### src/rtl/vga_fb_writer.sv
// Pixel-stream to framebuffer BRAM writer: one 32-bit word per pixel, row-major, byte-addressed.
// Writes the blanking colour word once after reset, then tracks frame/line markers and flags framing errors.
module vga_fb_writer #(
    parameter int H_RES = 256,
    parameter int V_RES = 144,
    parameter int CNT_W = 8
) (
    input  logic             clk,
    input  logic             reset,
    input  logic [31:0]      s_tdata,
    input  logic             s_tvalid,
    output logic             s_tready,
    input  logic             s_tuser,
    input  logic             s_tlast,
    input  logic [31:0]      blank_color,
    output logic [31:0]      bram_addr,
    output logic [31:0]      bram_din,
    output logic [3:0]       bram_we,
    output logic             bram_en,
    output logic             frame_done,
    output logic             sof_err,
    output logic             eol_err,
    output logic [CNT_W-1:0] err_cnt
);

    localparam int X_W = (H_RES > 1) ? $clog2(H_RES) : 1;
    localparam int Y_W = (V_RES > 1) ? $clog2(V_RES) : 1;
    localparam logic [X_W-1:0]   X_LAST     = X_W'(H_RES - 1);
    localparam logic [Y_W-1:0]   Y_LAST     = Y_W'(V_RES - 1);
    localparam logic [X_W-1:0]   X_ZERO     = {X_W{1'b0}};
    localparam logic [X_W-1:0]   X_ONE      = {{(X_W-1){1'b0}}, 1'b1};
    localparam logic [Y_W-1:0]   Y_ZERO     = {Y_W{1'b0}};
    localparam logic [Y_W-1:0]   Y_ONE      = {{(Y_W-1){1'b0}}, 1'b1};
    localparam logic [31:0]      BLANK_ADDR = 32'((H_RES * V_RES + 1) * 4);
    localparam logic [CNT_W-1:0] CNT_MAX    = {CNT_W{1'b1}};
    localparam logic [CNT_W-1:0] CNT_ONE    = {{(CNT_W-1){1'b0}}, 1'b1};

    typedef enum logic [1:0] {
        ST_INIT     = 2'd0,
        ST_BLANK    = 2'd1,
        ST_WAIT_SOF = 2'd2,
        ST_WRITE    = 2'd3
    } state_t;

    state_t           state_r, state_s;
    logic [X_W-1:0]   x_r, x_s;
    logic [Y_W-1:0]   y_r, y_s;
    logic             s_tready_r, s_tready_s;
    logic [31:0]      bram_addr_r, addr_s;
    logic [31:0]      bram_din_r, din_s;
    logic             bram_en_r, wr_s;
    logic             frame_done_r, fd_s;
    logic             sof_err_r, sof_s;
    logic             eol_err_r, eol_s;
    logic [CNT_W-1:0] err_cnt_r, err_cnt_s;
    logic             beat_s;
    logic             x_at_end_s;
    logic [31:0]      pix_addr_s;

    // Next-state, coordinate and write-command decode for the current cycle.
    always_comb begin
        state_s    = state_r;
        x_s        = x_r;
        y_s        = y_r;
        wr_s       = 1'b0;
        addr_s     = 32'd0;
        din_s      = s_tdata;
        fd_s       = 1'b0;
        sof_s      = 1'b0;
        eol_s      = 1'b0;
        beat_s     = s_tvalid && s_tready_r;
        x_at_end_s = (x_r == X_LAST);
        pix_addr_s = (32'(x_r) + 32'(y_r) * 32'(H_RES)) << 2;

        case (state_r)
            ST_INIT: begin
                state_s = ST_BLANK;
            end
            ST_BLANK: begin
                wr_s    = 1'b1;
                addr_s  = BLANK_ADDR;
                din_s   = blank_color;
                state_s = ST_WAIT_SOF;
            end
            ST_WAIT_SOF: begin
                if (beat_s && s_tuser) begin
                    wr_s    = 1'b1;
                    addr_s  = 32'd0;
                    x_s     = X_ONE;
                    y_s     = Y_ZERO;
                    state_s = ST_WRITE;
                end else begin
                    state_s = ST_WAIT_SOF;
                end
            end
            ST_WRITE: begin
                if (!beat_s) begin
                    state_s = ST_WRITE;
                end else if (s_tuser) begin
                    // A fresh SOF restarts the frame: this beat becomes pixel (0,0).
                    wr_s   = 1'b1;
                    sof_s  = 1'b1;
                    addr_s = 32'd0;
                    x_s    = X_ONE;
                    y_s    = Y_ZERO;
                end else begin
                    wr_s   = 1'b1;
                    addr_s = pix_addr_s;
                    eol_s  = x_at_end_s != s_tlast;
                    if (x_at_end_s || s_tlast) begin
                        x_s = X_ZERO;
                        if (y_r == Y_LAST) begin
                            y_s     = Y_ZERO;
                            fd_s    = 1'b1;
                            state_s = ST_WAIT_SOF;
                        end else begin
                            y_s = y_r + Y_ONE;
                        end
                    end else begin
                        x_s = x_r + X_ONE;
                    end
                end
            end
            default: begin
                state_s = ST_INIT;
            end
        endcase

        s_tready_s = (state_s == ST_WAIT_SOF) || (state_s == ST_WRITE);

        if ((sof_s || eol_s) && (err_cnt_r != CNT_MAX)) begin
            err_cnt_s = err_cnt_r + CNT_ONE;
        end else begin
            err_cnt_s = err_cnt_r;
        end
    end

    // State, coordinates and all registered outputs; reset drops any pending write.
    always_ff @(posedge clk or negedge reset) begin
        if (!reset) begin
            state_r      <= ST_INIT;
            x_r          <= X_ZERO;
            y_r          <= Y_ZERO;
            s_tready_r   <= 1'b0;
            bram_addr_r  <= 32'd0;
            bram_din_r   <= 32'd0;
            bram_en_r    <= 1'b0;
            frame_done_r <= 1'b0;
            sof_err_r    <= 1'b0;
            eol_err_r    <= 1'b0;
            err_cnt_r    <= {CNT_W{1'b0}};
        end else begin
            state_r      <= state_s;
            x_r          <= x_s;
            y_r          <= y_s;
            s_tready_r   <= s_tready_s;
            bram_addr_r  <= addr_s;
            bram_din_r   <= din_s;
            bram_en_r    <= wr_s;
            frame_done_r <= fd_s;
            sof_err_r    <= sof_s;
            eol_err_r    <= eol_s;
            err_cnt_r    <= err_cnt_s;
        end
    end

    assign s_tready   = s_tready_r;
    assign bram_addr  = bram_addr_r;
    assign bram_din   = bram_din_r;
    assign bram_en    = bram_en_r;
    assign bram_we    = bram_en_r ? 4'hF : 4'h0;
    assign frame_done = frame_done_r;
    assign sof_err    = sof_err_r;
    assign eol_err    = eol_err_r;
    assign err_cnt    = err_cnt_r;

endmodule

### config.mk
export PLATFORM = ihp-sg13g2
export DESIGN_NAME = vga_fb_writer
export DESIGN_NICKNAME = d
export VERILOG_FILES = /design/src/rtl/vga_fb_writer.sv
export SDC_FILE = /design/constraint.sdc
export NUM_CORES = 1
export LEC_CHECK = 0
export BUFFER_PORTS_ARGS = -buffer_cell sg13g2_buf_2
export CORE_ASPECT_RATIO = 1.4
export CORE_MARGIN = 20
export CORE_UTILIZATION = 52
export DETAILED_ROUTE_END_ITERATION = 12
export PLACE_DENSITY = 0.86
export SKIP_LAST_GASP = 1
export SLEW_MARGIN = 20
export SYNTH_ARGS = -nofsm -noshare
export SYNTH_HDL_FRONTEND = slang
export SYNTH_SLANG_ARGS = --single-unit
### constraint.sdc
create_clock -name clk -period 1.7 [get_ports clk]
set_input_delay 0.255 -clock clk [delete_from_list [all_inputs] [get_ports clk]]
set_output_delay 0.255 -clock clk [all_outputs]
set_load 0.05 [all_outputs]
==> metrics.md, run 1 <==
| Metric | Value |
|---|---|
| Outcome | `complete, but fails checks` |
| Failing checks | `max-fanout violations` |
| Largest net degree at the start of global routing | `17` |
| Hold Path End | `sof_err` |
| CP max-delay cell | `dfrbpq_1` |
| Worst Path Required | `about 1.9 ns` |
| Crit path max fanout | `6` |
| Die footprint | `21,750 um2` |
| Tightest Pin Transition | `0.3232 ns` |
| Finish-stage setup viols | `0` |
| Worst hold path cell count | `2` |
| #FFs+latches synth | `between 70 and 80` |
| DR WL Metal4 | `between 500 and 600 um` |
| Metal2 WL | `6681 um` |
| Period minus WS final | `roughly 1.3 ns` |
| Fmax | `0.7800 GHz` |
| RePlAce Congestion | `roughly 0.59` |
| H-tree depth | `4` |
| Vias in the first global route | `2,486` |
| Leading cell type in the layout, fill and taps excluded | `buf_2` |
| Tap cell count | `0` |
| PortBufs | `133` |
| Critical path arrival | `~1.5 ns` |
| Seq/Total Area, Yosys | `0.6409` |
| Delay-heaviest family, CP | `compound AO/OA/AOI/OAI gates` |
| Drt drc | `0` |
| Placed wire-length estimate | `approximately 10,000 um` |
| RSZ-0062 raised after global routing | `no` |
| Core area | `roughly 11,000 um2` |
| Area Growth Syn to Fin | `28.21%` |
| I/O pin count | `150` |
| DRT iter0 DRCs | `a little under 100` |
| Worst r2r src | `x_r[2]` |
| Static Leak | `about 260 nW` |
| Die Width | `around 130 um` |
| Vias/cell | `between 5 and 6` |
| Largest area contributor in the netlist | `dfrbpq_1` |
| CP most frequent cell | `o21ai_1` |
| Pins over their slew limit | `0` |
| Rows | `32` |
| Share of layout cells above drive strength 1 | `0.3455` |
| Critical Path Max Stage Delay | `roughly 0.25 ns` |
| Insertion delay to the later sink of the worst-skew pair | `between 0.3 and 0.4 ns` |
| Min-delay src | `s_tuser` |
| Commonest non-fill, non-tap cells in the layout | `buf_2 (135), dfrbpq_1 (78), mux2_1 (35)` |
| Global route total overflow | `0` |
| DRT Pass-1 Iters | `4` |
| Average wire per standard cell | `roughly 28 um` |
| N_diodes | `0` |
| Post-CTS repair timing setup buffer count | `0` |
| Worst Skew | `between 0.005 and 0.006 ns` |
| R2r worst-path depth | `5` |
| Hold Path Class | `input port to flip-flop` |
| Tcrit/Tclk final | `0.7541` |
| Slew margin rel. | `0.8711` |
| Worst vdd ir | `approximately 3.9 mV` |
| Yosys Warn Count | `1` |
| Worst setup SP type | `flip-flop` |
| Crit path kind | `flip-flop to flip-flop` |
| Synth unique cells | `24` |
| Initial antenna violation count | `0` |
| Initial Utilization | `0.5462` |
| Clock root cell | `buf_4` |
| Clock sinks | `between 70 and 80` |
| Final count of hold timing violations | `0` |
| Clk slew on worst S/H paths | `roughly 0.030 ns` |
| CTS Buffer Depth | `2` |
| Reg-to-Reg End | `y_r[5]` |
| Crit path capture type | `flip-flop` |
| Nets | `509` |
| Pwr dens | `586.5 nW/um2` |
| Mapped Avg Cell Area | `~21 um2` |
| Pre-CTS setup slack | `0.4458 ns` |
| CP cell instances | `nand4_1, o21ai_1, o21ai_1, o21ai_1, o21ai_1` |
| Max_cap viols | `0` |
| Number of routed nets with antenna violations | `0` |
| Vias | `2,489` |
| Total CTS buffers | `17` |
| Worst reg-to-reg setup slack | `roughly 0.42 ns` |
| Die Ht | `about 170 um` |
| Global-route wire length before repair | `roughly 18,000 um` |
| Hold Buf Count CTS | `0` |
| Setup_tns | `0 ns` |
| Cell area after synthesis | `roughly 6000 um2` |
| Yosys top cell area share | `0.6409` |
| Final worst slack | `0.4180 ns` |
| GRT Overall Usage | `0.07850` |
| WL Metal3 | `between 5000 and 6000 um` |
| Post_cts resized | `0` |
| CP Buf/Inv Count | `0` |
| WL final | `around 12,000 um` |
| Synthesized instance count | `around 280` |
| TritonCTS clock tree | `built` |
| FILL cells | `480` |
| Pins over their fanout limit | `1` |
| Synth top area cells | `dfrbpq_1 (64%), mux2_1 (11%), and2_1 (3.7%)` |
==> synth_stat cells (all sizes together) <==
library cell / instances
mux2: 35
and3: 3
a21oi: 8
a21o: 5
nand2: 16
nand4: 9
xor2: 5
nor3: 3
and2: 24
or2: 3
a22oi: 1
tielo: 1
nor2b: 1
nand3: 6
o21ai: 19
and4: 5
nand2b: 5
dfrbpq: 78
nor2: 13
xnor2: 4
buf: 27
inv: 5
nor4: 2
==> metrics by stage <==
| step | utilization | hold slack, ns | area [um2] | total power (W) | instances |
|---|---|---|---|---|---|
| 2_1_floorplan | - | 0.2741 | 6071 | 0.003122 | 293 |
| 3_3_place_gp | 0.6634 | 0.2978 | 7241 | 0.003336 | 421 |
| 3_5_place_dp | 0.6634 | 0.2989 | 7241 | 0.003348 | 421 |
| 4_1_cts | 0.7003 | 0.09079 | 7644 | 0.004509 | 440 |
| 5_1_grt | 0.7003 | 0.07403 | 7644 | 0.004619 | 440 |
| 6_report | 0.7003 | 0.1081 | 7644 | 0.004483 | 440 |
==> metal layers <==
metal / part of all wire / vias up / track usage
Metal1: - / 1310 / -
Metal2: 0.55 / 1093 / 0.2134
Metal3: 0.41 / 86 / 0.1110
Metal4: 0.042 / 0 / 0.003448
Metal5: 0 / - / 0
==> where the power goes <==
part / switching (W) / total [W] / internal [W]
sequential: 0.0000854 / 0.00272 / 0.00264
combinational: 0.000402 / 0.000606 / 0.000203
clock: 0.000444 / 0.00116 / 0.000711
==> worst max path at each step <==
stage,from,end,slack [ns],depth (start not counted)
2_1_floorplan,s_tready,y_r[4],0.45,7
3_3_place_gp,x_r[2],err_cnt[5],0.48,5
3_5_place_dp,x_r[2],err_cnt[3],0.45,5
4_1_cts,x_r[2],err_cnt[6],0.44,5
5_1_grt,x_r[2],err_cnt[6],0.31,5
6_report,x_r[2],y_r[5],0.42,5
==> cells by family (layout without fill, tap and decap cells) <==
| group | Yosys count | in the layout | share of synthesized area |
|---|---|---|---|
| AO/OA/AOI/OAI | 33 | 33 | 0.05355 |
| XOR/XNOR | 9 | 9 | 0.02191 |
| buffers and inverters | 32 | 179 | 0.03804 |
| flip-flops | 78 | 78 | 0.6409 |
| multiplexers | 35 | 35 | 0.1065 |
| other | 1 | 16 | 0.001217 |
| AND/OR/NAND/NOR | 90 | 90 | 0.1379 |
==> layout make-up <==
class,count,area (um2),area share
Clock buffer,17,391.9,0.05127
Clock inverter,2,10.89,0.001424
Inverter,5,27.22,0.003560
Multi-Input combinational cell,167,1907,0.2495
Sequential cell,78,3821,0.4999
Tie cell,16,116.1,0.01519
Timing Repair Buffer,155,1370,0.1792
==> registers in the layout, summed over array words and instances, names as in the netlist <==
signal,flops
state_r,1
bram_addr,16
eol_err,1
sof_err,1
y_r,8
frame_done,1
s_tready,1
err_cnt,8
bram_din,32
bram_en,1
x_r,8
(Power assumes the default switching activity.)
==> run 2: changes to the inputs <==
--- a/config.mk
+++ b/config.mk
@@ -5,12 +5,13 @@
 export SDC_FILE = /design/constraint.sdc
 export NUM_CORES = 1
 export LEC_CHECK = 0
+export ABC_AREA = 1
 export BUFFER_PORTS_ARGS = -buffer_cell sg13g2_buf_2
 export CORE_ASPECT_RATIO = 1.4
 export CORE_MARGIN = 20
-export CORE_UTILIZATION = 52
+export CORE_UTILIZATION = 44
 export DETAILED_ROUTE_END_ITERATION = 12
-export PLACE_DENSITY = 0.86
+export PLACE_DENSITY = 0.78
 export SKIP_LAST_GASP = 1
 export SLEW_MARGIN = 20
 export SYNTH_ARGS = -nofsm -noshare
==> constraint.sdc (replaced) <==
create_clock -name clk -period 1 [get_ports clk]
set_input_delay 0.15 -clock clk [delete_from_list [all_inputs] [get_ports clk]]
set_output_delay 0.15 -clock clk [all_outputs]
set_load 0.05 [all_outputs]
==> run 2 against run 1 <==
Against the previous run:
- the run ends with max-fanout violations, negative setup slack unresolved
- first-iteration DRC count grew 72%
- flip-flop and latch count unchanged
- critical path type unchanged
- register-to-register slack worse by 0.45 ns
- final cell count increased by 32%
- die area rose by 13%
- via count grew 19%
- synthesized cell count up 7.6%
- maximum frequency up 24%
- combinational power increased by 110%
==> metrics.md, run 2 <==
| Metric | Value |
|---|---|
| Static Leak | `318.5 nW (was 262.5 nW)` |
| Worst setup SP type | `flip-flop (unchanged)` |
| Yosys top cell area share | `0.6450 (was 0.6409)` |
| Min-delay src | `s_tdata[14] (was s_tuser)` |
| Leading cell type in the layout, fill and taps excluded | `buf_2 (unchanged)` |
| Critical path arrival | `1.24 ns (was 1.49 ns)` |
| Seq/Total Area, Yosys | `0.6450 (was 0.6409)` |
| Rows | `35 (was 32)` |
| Worst Path Required | `1.21 ns (was 1.91 ns)` |
| Clk slew on worst S/H paths | `0.03 ns (about the same)` |
| Worst Skew | `0.003678 ns (was 0.005211 ns)` |
| Crit path kind | `flip-flop to flip-flop (unchanged)` |
| Tcrit/Tclk final | `1.034 (was 0.7541)` |
| Setup crit start | `x_r[6] (was x_r[2])` |
| CTS Buffer Depth | `2 (unchanged)` |
| Yosys Warn Count | `1 (unchanged)` |
| #FFs+latches synth | `78 (unchanged)` |
| Largest net degree at the start of global routing | `17 (unchanged)` |
| Delay-heaviest family, CP | `simple AND/OR/NAND/NOR gates (was compound AO/OA/AOI/OAI gates)` |
| Tightest Pin Transition | `0.2375 ns (was 0.3232 ns)` |
| Final worst slack | `-0.03443 ns (was 0.4180 ns)` |
| Max reg flops | `32 (unchanged)` |
| Average wire per standard cell | `26.63 um (was 27.81 um)` |
| Finish-stage setup viols | `13 (was 0)` |
| Period minus WS final | `1.034 ns (was 1.282 ns)` |
| Sequential standard cell area | `3843 um2 (was 3821 um2)` |
| Global route total overflow | `0 (unchanged)` |
| Pins over their fanout limit | `1 (unchanged)` |
| Crit path max fanout | `4 (was 6)` |
| Initial antenna violation count | `0 (unchanged)` |
| Initial Utilization | `0.4595 (was 0.5462)` |
| I/O pin count | `150 (unchanged)` |
| H-tree depth | `4 (unchanged)` |
| CP most frequent cell | `nand2_2 (was o21ai_1)` |
| Synthesized instance count | `299 (was 278)` |
| Placed cells | `481 (was 421)` |
| Count leader, synth | `dfrbpq_1 (unchanged)` |
| Vias | `2,962 (was 2,489)` |
| Cell area after synthesis | `5924 um2 (was 5962 um2)` |
| Synth top area cells | `dfrbpq_1 (65%), mux2_1 (9.8%), nand2_1 (5.1%) (was dfrbpq_1 (64%), mux2_1 (11%), and2_1 (3.7%))` |
| Slew margin rel. | `0.9053 (was 0.8711)` |
| Tap cell count | `0 (unchanged)` |
| Pre-CTS setup slack | `-0.07708 ns (was 0.4458 ns)` |
| Crit path capture type | `flip-flop (unchanged)` |
| N_diodes | `0 (unchanged)` |
| Die footprint | `24,480 um2 (was 21,750 um2)` |
| Placed wire-length estimate | `10,920 um (was 10,040 um)` |
| DRT Pass-1 Iters | `4 (unchanged)` |
| Global-route wire length before repair | `19,790 um (was 18,170 um)` |
| Share of layout cells above drive strength 1 | `0.3890 (was 0.3455)` |
| TritonCTS clock tree | `built (unchanged)` |
| RSZ-0062 raised after global routing | `yes (was no)` |
| PortBufs | `133 (unchanged)` |
| Largest area contributor in the netlist | `dfrbpq_1 (unchanged)` |
| Pins over their slew limit | `0 (unchanged)` |
| Clock root cell | `buf_4 (unchanged)` |
| Core area | `12,890 um2 (was 10,920 um2)` |
| GRT Overall Usage | `0.07528 (was 0.07850)` |
| Worst r2r src | `x_r[6] (was x_r[2])` |
| Area Growth Syn to Fin | `55.22% (was 28.21%)` |
| Total CTS buffers | `17 (unchanged)` |
| Nets | `637 (was 509)` |
| RePlAce Congestion | `0.6030 (was 0.5925)` |
| CP cell instances | `nand2_2, nor2_2, buf_1, nand3_1, nand3_1, nand2_2, nand2_2, buf_4, nand2_1, nand2_1 (was nand4_1, o21ai_1, o21ai_1, o21ai_1, o21ai_1)` |
| CP max-delay cell | `dfrbpq_2 (was dfrbpq_1)` |
| WL final | `15,470 um (was 12,240 um)` |
| Critical Path Max Stage Delay | `0.19 ns (was 0.25 ns)` |
| FILL cells | `537 (was 480)` |
| Commonest non-fill, non-tap cells in the layout | `buf_2 (146), buf_1 (72), dfrbpq_1 (66) (was buf_2 (135), dfrbpq_1 (78), mux2_1 (35))` |
| Most frequent cells after synthesis | `dfrbpq_1 (78), nand2_1 (42), mux2_1 (32) (was dfrbpq_1 (78), mux2_1 (35), buf_1 (25))` |
| Clock sinks | `78 (unchanged)` |
| Vias/cell | `5.098 (was 5.657)` |
| Fmax | `0.9667 GHz (was 0.7800 GHz)` |
| Setup_tns | `-0.2332 ns (was 0 ns)` |
| Hold Slack | `0.01913 ns (was 0.1081 ns)` |
| Failing checks | `max-fanout violations, negative setup slack (was max-fanout violations)` |
| Vias in the first global route | `2,765 (was 2,486)` |
| Max_cap viols | `0 (unchanged)` |
| Die Width | `138.1 um (was 130.5 um)` |
| Die Ht | `177.3 um (was 166.7 um)` |
| Hold Path Class | `input port to flip-flop (unchanged)` |
| DRT iter0 DRCs | `167 (was 97)` |
| Drt drc | `0 (unchanged)` |
| Outcome | `complete, but fails checks (unchanged)` |
| Worst vdd ir | `6.698 mV (was 3.927 mV)` |
| Insertion delay to the later sink of the worst-skew pair | `0.33 ns (about the same)` |
| Tot Pwr | `0.008004 W (was 0.004483 W)` |
| Pwr dens | `870.5 nW/um2 (was 586.5 nW/um2)` |
| Area of the multi-input gates | `1871 um2 (was 1907 um2)` |
| Post-Layout Cell Count | `581 (was 440)` |
| Mapped Avg Cell Area | `19.81 um2 (was 21.45 um2)` |
| Number of routed nets with antenna violations | `0 (unchanged)` |
| CP Buf/Inv Count | `2 (was 0)` |
| Final count of hold timing violations | `0 (unchanged)` |
| Most used DFF post-synth | `dfrbpq_1 (unchanged)` |
| Synth unique cells | `24 (unchanged)` |
[run 2: stage by stage]
stage               cell area (um2)    util
finish                         9195  0.7133
detailed placement             7579  0.5879
global route                   9195  0.7133
global placement               7564  0.5868
floorplan                      6086       -
CTS                            8384  0.6504
[run 2: layout make-up]
cell class	count	share of cell area
clock buffer	30	0.05288
clock inverter	2	0.001184
inverter	27	0.01717
multi-input combinational	166	0.2034
sequential	78	0.4179
tie	16	0.01263
timing repair buffer	262	0.2948
[run 2: where the power goes]
part	internal [W]	total (W)	switching, W
registers	0.00448	0.00456	0.0000783
clock network	0.00135	0.00217	0.000819
logic	0.000524	0.00128	0.000751
[run 2: path summary, 6_finish.rpt]
path	endpoint	slack, ns	cells after the start
max in group asynchronous	y_r[4]	0.41	4
max reg2reg	err_cnt[5]	-0.03	10
max	err_cnt[5]	-0.03	10
min in group asynchronous	bram_addr[7]	0.21	2
min	bram_din[14]	0.02	2
min reg2reg	err_cnt[7]	0.30	1
[run 2: timing repair]
item / 4_1_cts / 5_1_grt
endpoints found under the hold margin: 10 / 21
resized for setup: 13 / 38
endpoints found under the setup margin: 29 / 40
pin swaps: 8 / 14
cloned: 0 / 0
hold buffers: 13 / 34
setup buffers: 7 / 14
[run 2: routing by layer]
| layer | global-route usage | vias to the layer above | wire, um |
|---|---|---|---|
| Metal2 | 0.2143 | 1348 | 9756 |
| Metal5 | 0 | - | 0 |
| Metal3 | 0.1020 | 74 | 5380 |
| Metal4 | 0 | 0 | 336 |
| Metal1 | - | 1540 | - |
[run 2: logic make-up (layout without fill, tap and decap cells)]
family,after synthesis,count (layout),synth area share
multiplexers,32,32,0.09801
flip-flops,78,78,0.6450
buffers and inverters,54,321,0.05942
XOR/XNOR,9,9,0.02205
AO/OA/AOI/OAI,19,19,0.03061
AND/OR/NAND/NOR,106,106,0.1436
other,1,16,0.001225
[run 2: worst register-to-register path: stages, from the launching register on]
cell	delay [ns]
dfrbpq_2	0.19
nand2_2	0.06
nor2_2	0.08
buf_1	0.08
nand3_1	0.08
nand3_1	0.09
nand2_2	0.09
nand2_2	0.05
buf_4	0.11
nand2_1	0.05
nand2_1	0.04
==> run 3: changes to the inputs <==
==> constraint.sdc (replaced) <==
create_clock -name clk -period 1 [get_ports clk]
set_input_delay 0.15 -clock clk [delete_from_list [all_inputs] [get_ports clk]]
set_output_delay 0.15 -clock clk [all_outputs]
set_load 0.005 [all_outputs]
==> run 3 against run 2 <==
Against the previous run:
- the run still ends with max-fanout violations, negative setup slack unresolved
- setup slack worse by 0.052 ns
- die area did not move
- via count is 1.4% higher
- critical path depth is 1 lower
- non-clock buffer count is 10 higher
- clock skew increased by 0.0038 ns
- register-to-register slack worse by 0.05 ns
==> metrics.md, run 3 (same netlist as run 2, synthesis figures left out) <==
| Metric | Value |
|---|---|
| Worst setup SP type | `flip-flop (unchanged)` |
| Post-Layout Cell Count | `591 (was 581)` |
| Initial antenna violation count | `0 (unchanged)` |
| CP most frequent cell | `buf_1 (was nand2_2)` |
| Number of routed nets with antenna violations | `0 (unchanged)` |
| DRT iter0 DRCs | `136 (was 167)` |
| Share of layout cells above drive strength 1 | `0.3824 (was 0.3890)` |
| Comb pwr share | `0.120 (was 0.159)` |
| Reg power frac | `0.595 (was 0.569)` |
| Clock sinks | `78 (unchanged)` |
| CP Buf/Inv Count | `4 (was 2)` |
| Area Growth Syn to Fin | `57.76% (was 55.22%)` |
| Outcome | `complete, but fails checks (unchanged)` |
| CTS Buffer Depth | `2 (unchanged)` |
| Drt drc | `0 (unchanged)` |
| Worst Path Required | `1.22 ns (was 1.21 ns)` |
| Clock root cell | `buf_4 (unchanged)` |
| R2r worst-path depth | `9 (was 10)` |
| N_diodes | `0 (unchanged)` |
| Worst reg-to-reg setup slack | `-0.09 ns (was -0.03 ns)` |
| Period minus WS final | `1.087 ns (was 1.034 ns)` |
| Finish-stage setup viols | `9 (was 13)` |
| Worst Skew | `0.007455 ns (was 0.003678 ns)` |
| Tap cell count | `0 (unchanged)` |
| Hold Slack | `0.02254 ns (was 0.01913 ns)` |
| Setup crit start | `state_r[0] (was x_r[6])` |
| Die Ht | `177.3 um (unchanged)` |
| Fmax | `0.9204 GHz (was 0.9667 GHz)` |
| Static Leak | `308.7 nW (was 318.5 nW)` |
| Vias | `3,004 (was 2,962)` |
| RePlAce Congestion | `0.6076 (was 0.6030)` |
| Core area | `12,890 um2 (unchanged)` |
| Sw Pwr | `0.001290 W (was 0.001648 W)` |
| WL final | `15,210 um (was 15,470 um)` |
| Hold Path Class | `input port to flip-flop (unchanged)` |
| Setup crit end | `y_r[5] (was err_cnt[5])` |
| Pre-CTS setup slack | `-0.05336 ns (was -0.07708 ns)` |
| Critical path arrival | `1.31 ns (was 1.24 ns)` |
| Pwr dens | `817.1 nW/um2 (was 870.5 nW/um2)` |
| Crit path capture type | `flip-flop (unchanged)` |
| Insertion delay to the later sink of the worst-skew pair | `0.33 ns (about the same)` |
| Internal power | `0.006347 W (was 0.006356 W)` |
| Sw frac | `0.1689 (was 0.2059)` |
| Largest net degree at the start of global routing | `17 (unchanged)` |
| Failing checks | `max-fanout violations, negative setup slack (unchanged)` |
| Total CTS buffers | `17 (unchanged)` |
| Commonest non-fill, non-tap cells in the layout | `buf_2 (151), buf_1 (69), dfrbpq_1 (66) (was buf_2 (146), buf_1 (72), dfrbpq_1 (66))` |
| Critical Path Max Stage Delay | `0.19 ns (about the same)` |
| Placed cells | `484 (was 481)` |
| Worst r2r src | `state_r[0] (was x_r[6])` |
| Tightest Pin Transition | `0.2136 ns (was 0.2375 ns)` |
| Delay-heaviest family, CP | `buffers and inverters (was simple AND/OR/NAND/NOR gates)` |
| Pins over their fanout limit | `1 (unchanged)` |
| Clk network pwr share | `0.284 (was 0.272)` |
| Max reg flops | `32 (unchanged)` |
| Die Width | `138.1 um (unchanged)` |
| Nets | `647 (was 637)` |
| Clk slew on worst S/H paths | `0.04 ns (was 0.03 ns)` |
| Leading cell type in the layout, fill and taps excluded | `buf_2 (unchanged)` |
| Max_cap viols | `0 (unchanged)` |
| Pins over their slew limit | `0 (unchanged)` |
| Die footprint | `24,480 um2 (unchanged)` |
| RSZ-0062 raised after global routing | `yes (unchanged)` |
| CP max-delay cell | `dfrbpq_2 (unchanged)` |
| TritonCTS clock tree | `built (unchanged)` |
| Slew margin rel. | `0.9148 (was 0.9053)` |
| Reg-to-Reg End | `y_r[5] (was err_cnt[5])` |
| Final worst slack | `-0.08652 ns (was -0.03443 ns)` |
| Vias in the first global route | `2,885 (was 2,765)` |
| PortBufs | `133 (unchanged)` |
| Worst vdd ir | `5.729 mV (was 6.698 mV)` |
| Initial Utilization | `0.4595 (unchanged)` |
| GRT Overall Usage | `0.07867 (was 0.07528)` |
| CP cell instances | `nand3_1, buf_1, buf_2, nor2_2, nor2_2, buf_1, buf_1, a21oi_1, nor2b_1 (was nand2_2, nor2_2, buf_1, nand3_1, nand3_1, nand2_2, nand2_2, buf_4, nand2_1, nand2_1)` |
| Average wire per standard cell | `25.73 um (was 26.63 um)` |
| Crit path max fanout | `4 (unchanged)` |
| Rows | `35 (unchanged)` |
| Global route total overflow | `0 (unchanged)` |
| Final count of hold timing violations | `0 (unchanged)` |
| Placed wire-length estimate | `10,610 um (was 10,920 um)` |
| Global-route wire length before repair | `20,580 um (was 19,790 um)` |
| Tcrit/Tclk final | `1.087 (was 1.034)` |
| Crit path kind | `flip-flop to flip-flop (unchanged)` |
| DRT Pass-1 Iters | `4 (unchanged)` |
| I/O pin count | `150 (unchanged)` |
| Critical path depth | `9 (was 10)` |
| H-tree depth | `4 (unchanged)` |
| Vias/cell | `5.083 (was 5.098)` |
-- run 3: changes by cell type in the layout (fill, tap and decap cells not counted), sizes merged --
cell,before,now
dlygate4sd3,47,58
buf,245,244
-- run 3: area by class of cell --
class | instances | area, um2
fill | 545 | 3545
tie | 16 | 116.1
sequential | 78 | 3843
clock buffer | 30 | 486.3
multi-input combinational | 166 | 1860
inverter | 27 | 159.7
timing repair buffer | 272 | 2870
clock inverter | 2 | 10.89
-- run 3: worst min path at each step --
stage,startpoint,end,slack (ns),cells past startpoint
after floorplan,reset,bram_addr[10],0.25,0
after global placement,x_r[7],bram_addr[9],0.28,2
after detailed placement,y_r[1],bram_addr[11],0.28,2
after CTS,blank_color[2],bram_din[2],0.0002,2
after global routing,blank_color[25],bram_din[25],0.001,2
final,s_tdata[6],bram_din[6],0.02,2
-- run 3: worst register-to-register path: cells and delay by family, from the launching register on --
family	cells	stage delay (ns)
DFF	1	0.19
buffers and inverters	4	0.35
AOI/OAI and AO/OA	1	0.10
and+or+nand+nor	4	0.34
-- run 3: layer usage --
layer,wire [um],GRT usage,share of wire,vias up
Metal1,-,-,-,1563
Metal2,9076,0.2227,0.60,1361
Metal3,5666,0.1072,0.37,80
Metal4,465,0.0005818,0.031,0
Metal5,0,0,0,-
-- run 3: metrics by stage --
| stage | util | TNS [ns] | instance area, um2 | total power (W) |
|---|---|---|---|---|
| 2_1_floorplan | - | -0.4166 | 6055 | 0.004879 |
| 3_3_place_gp | 0.5893 | -0.1534 | 7597 | 0.005266 |
| 3_5_place_dp | 0.5899 | -0.4768 | 7604 | 0.005296 |
| 4_1_cts | 0.6680 | -0.004504 | 8611 | 0.007554 |
| 5_1_grt | 0.7250 | -1.306 | 9346 | 0.007912 |
| 6_report | 0.7250 | -0.1855 | 9346 | 0.007637 |
-- run 3: repair_timing --
| action | 4_1_cts | 5_1_grt |
|---|---|---|
| pin swaps | 2 | 12 |
| endpoints found under the hold margin | 14 | 18 |
| setup buffers | 9 | 10 |
| gates resized for setup | 11 | 40 |
| hold buffers | 25 | 33 |
| setup endpoints to repair | 19 | 48 |
-- run 3: power groups by stage --
stage | sequential (W) | combinational, W | clock, W
final | 0.00455 | 0.000919 | 0.00217
after global routing | 0.00456 | 0.000999 | 0.00235
after CTS | 0.00453 | 0.000800 | 0.00222
after detailed placement | 0.00457 | 0.000726 | 0
after global placement | 0.00456 | 0.000705 | 0
after floorplan | 0.00460 | 0.000278 | 0
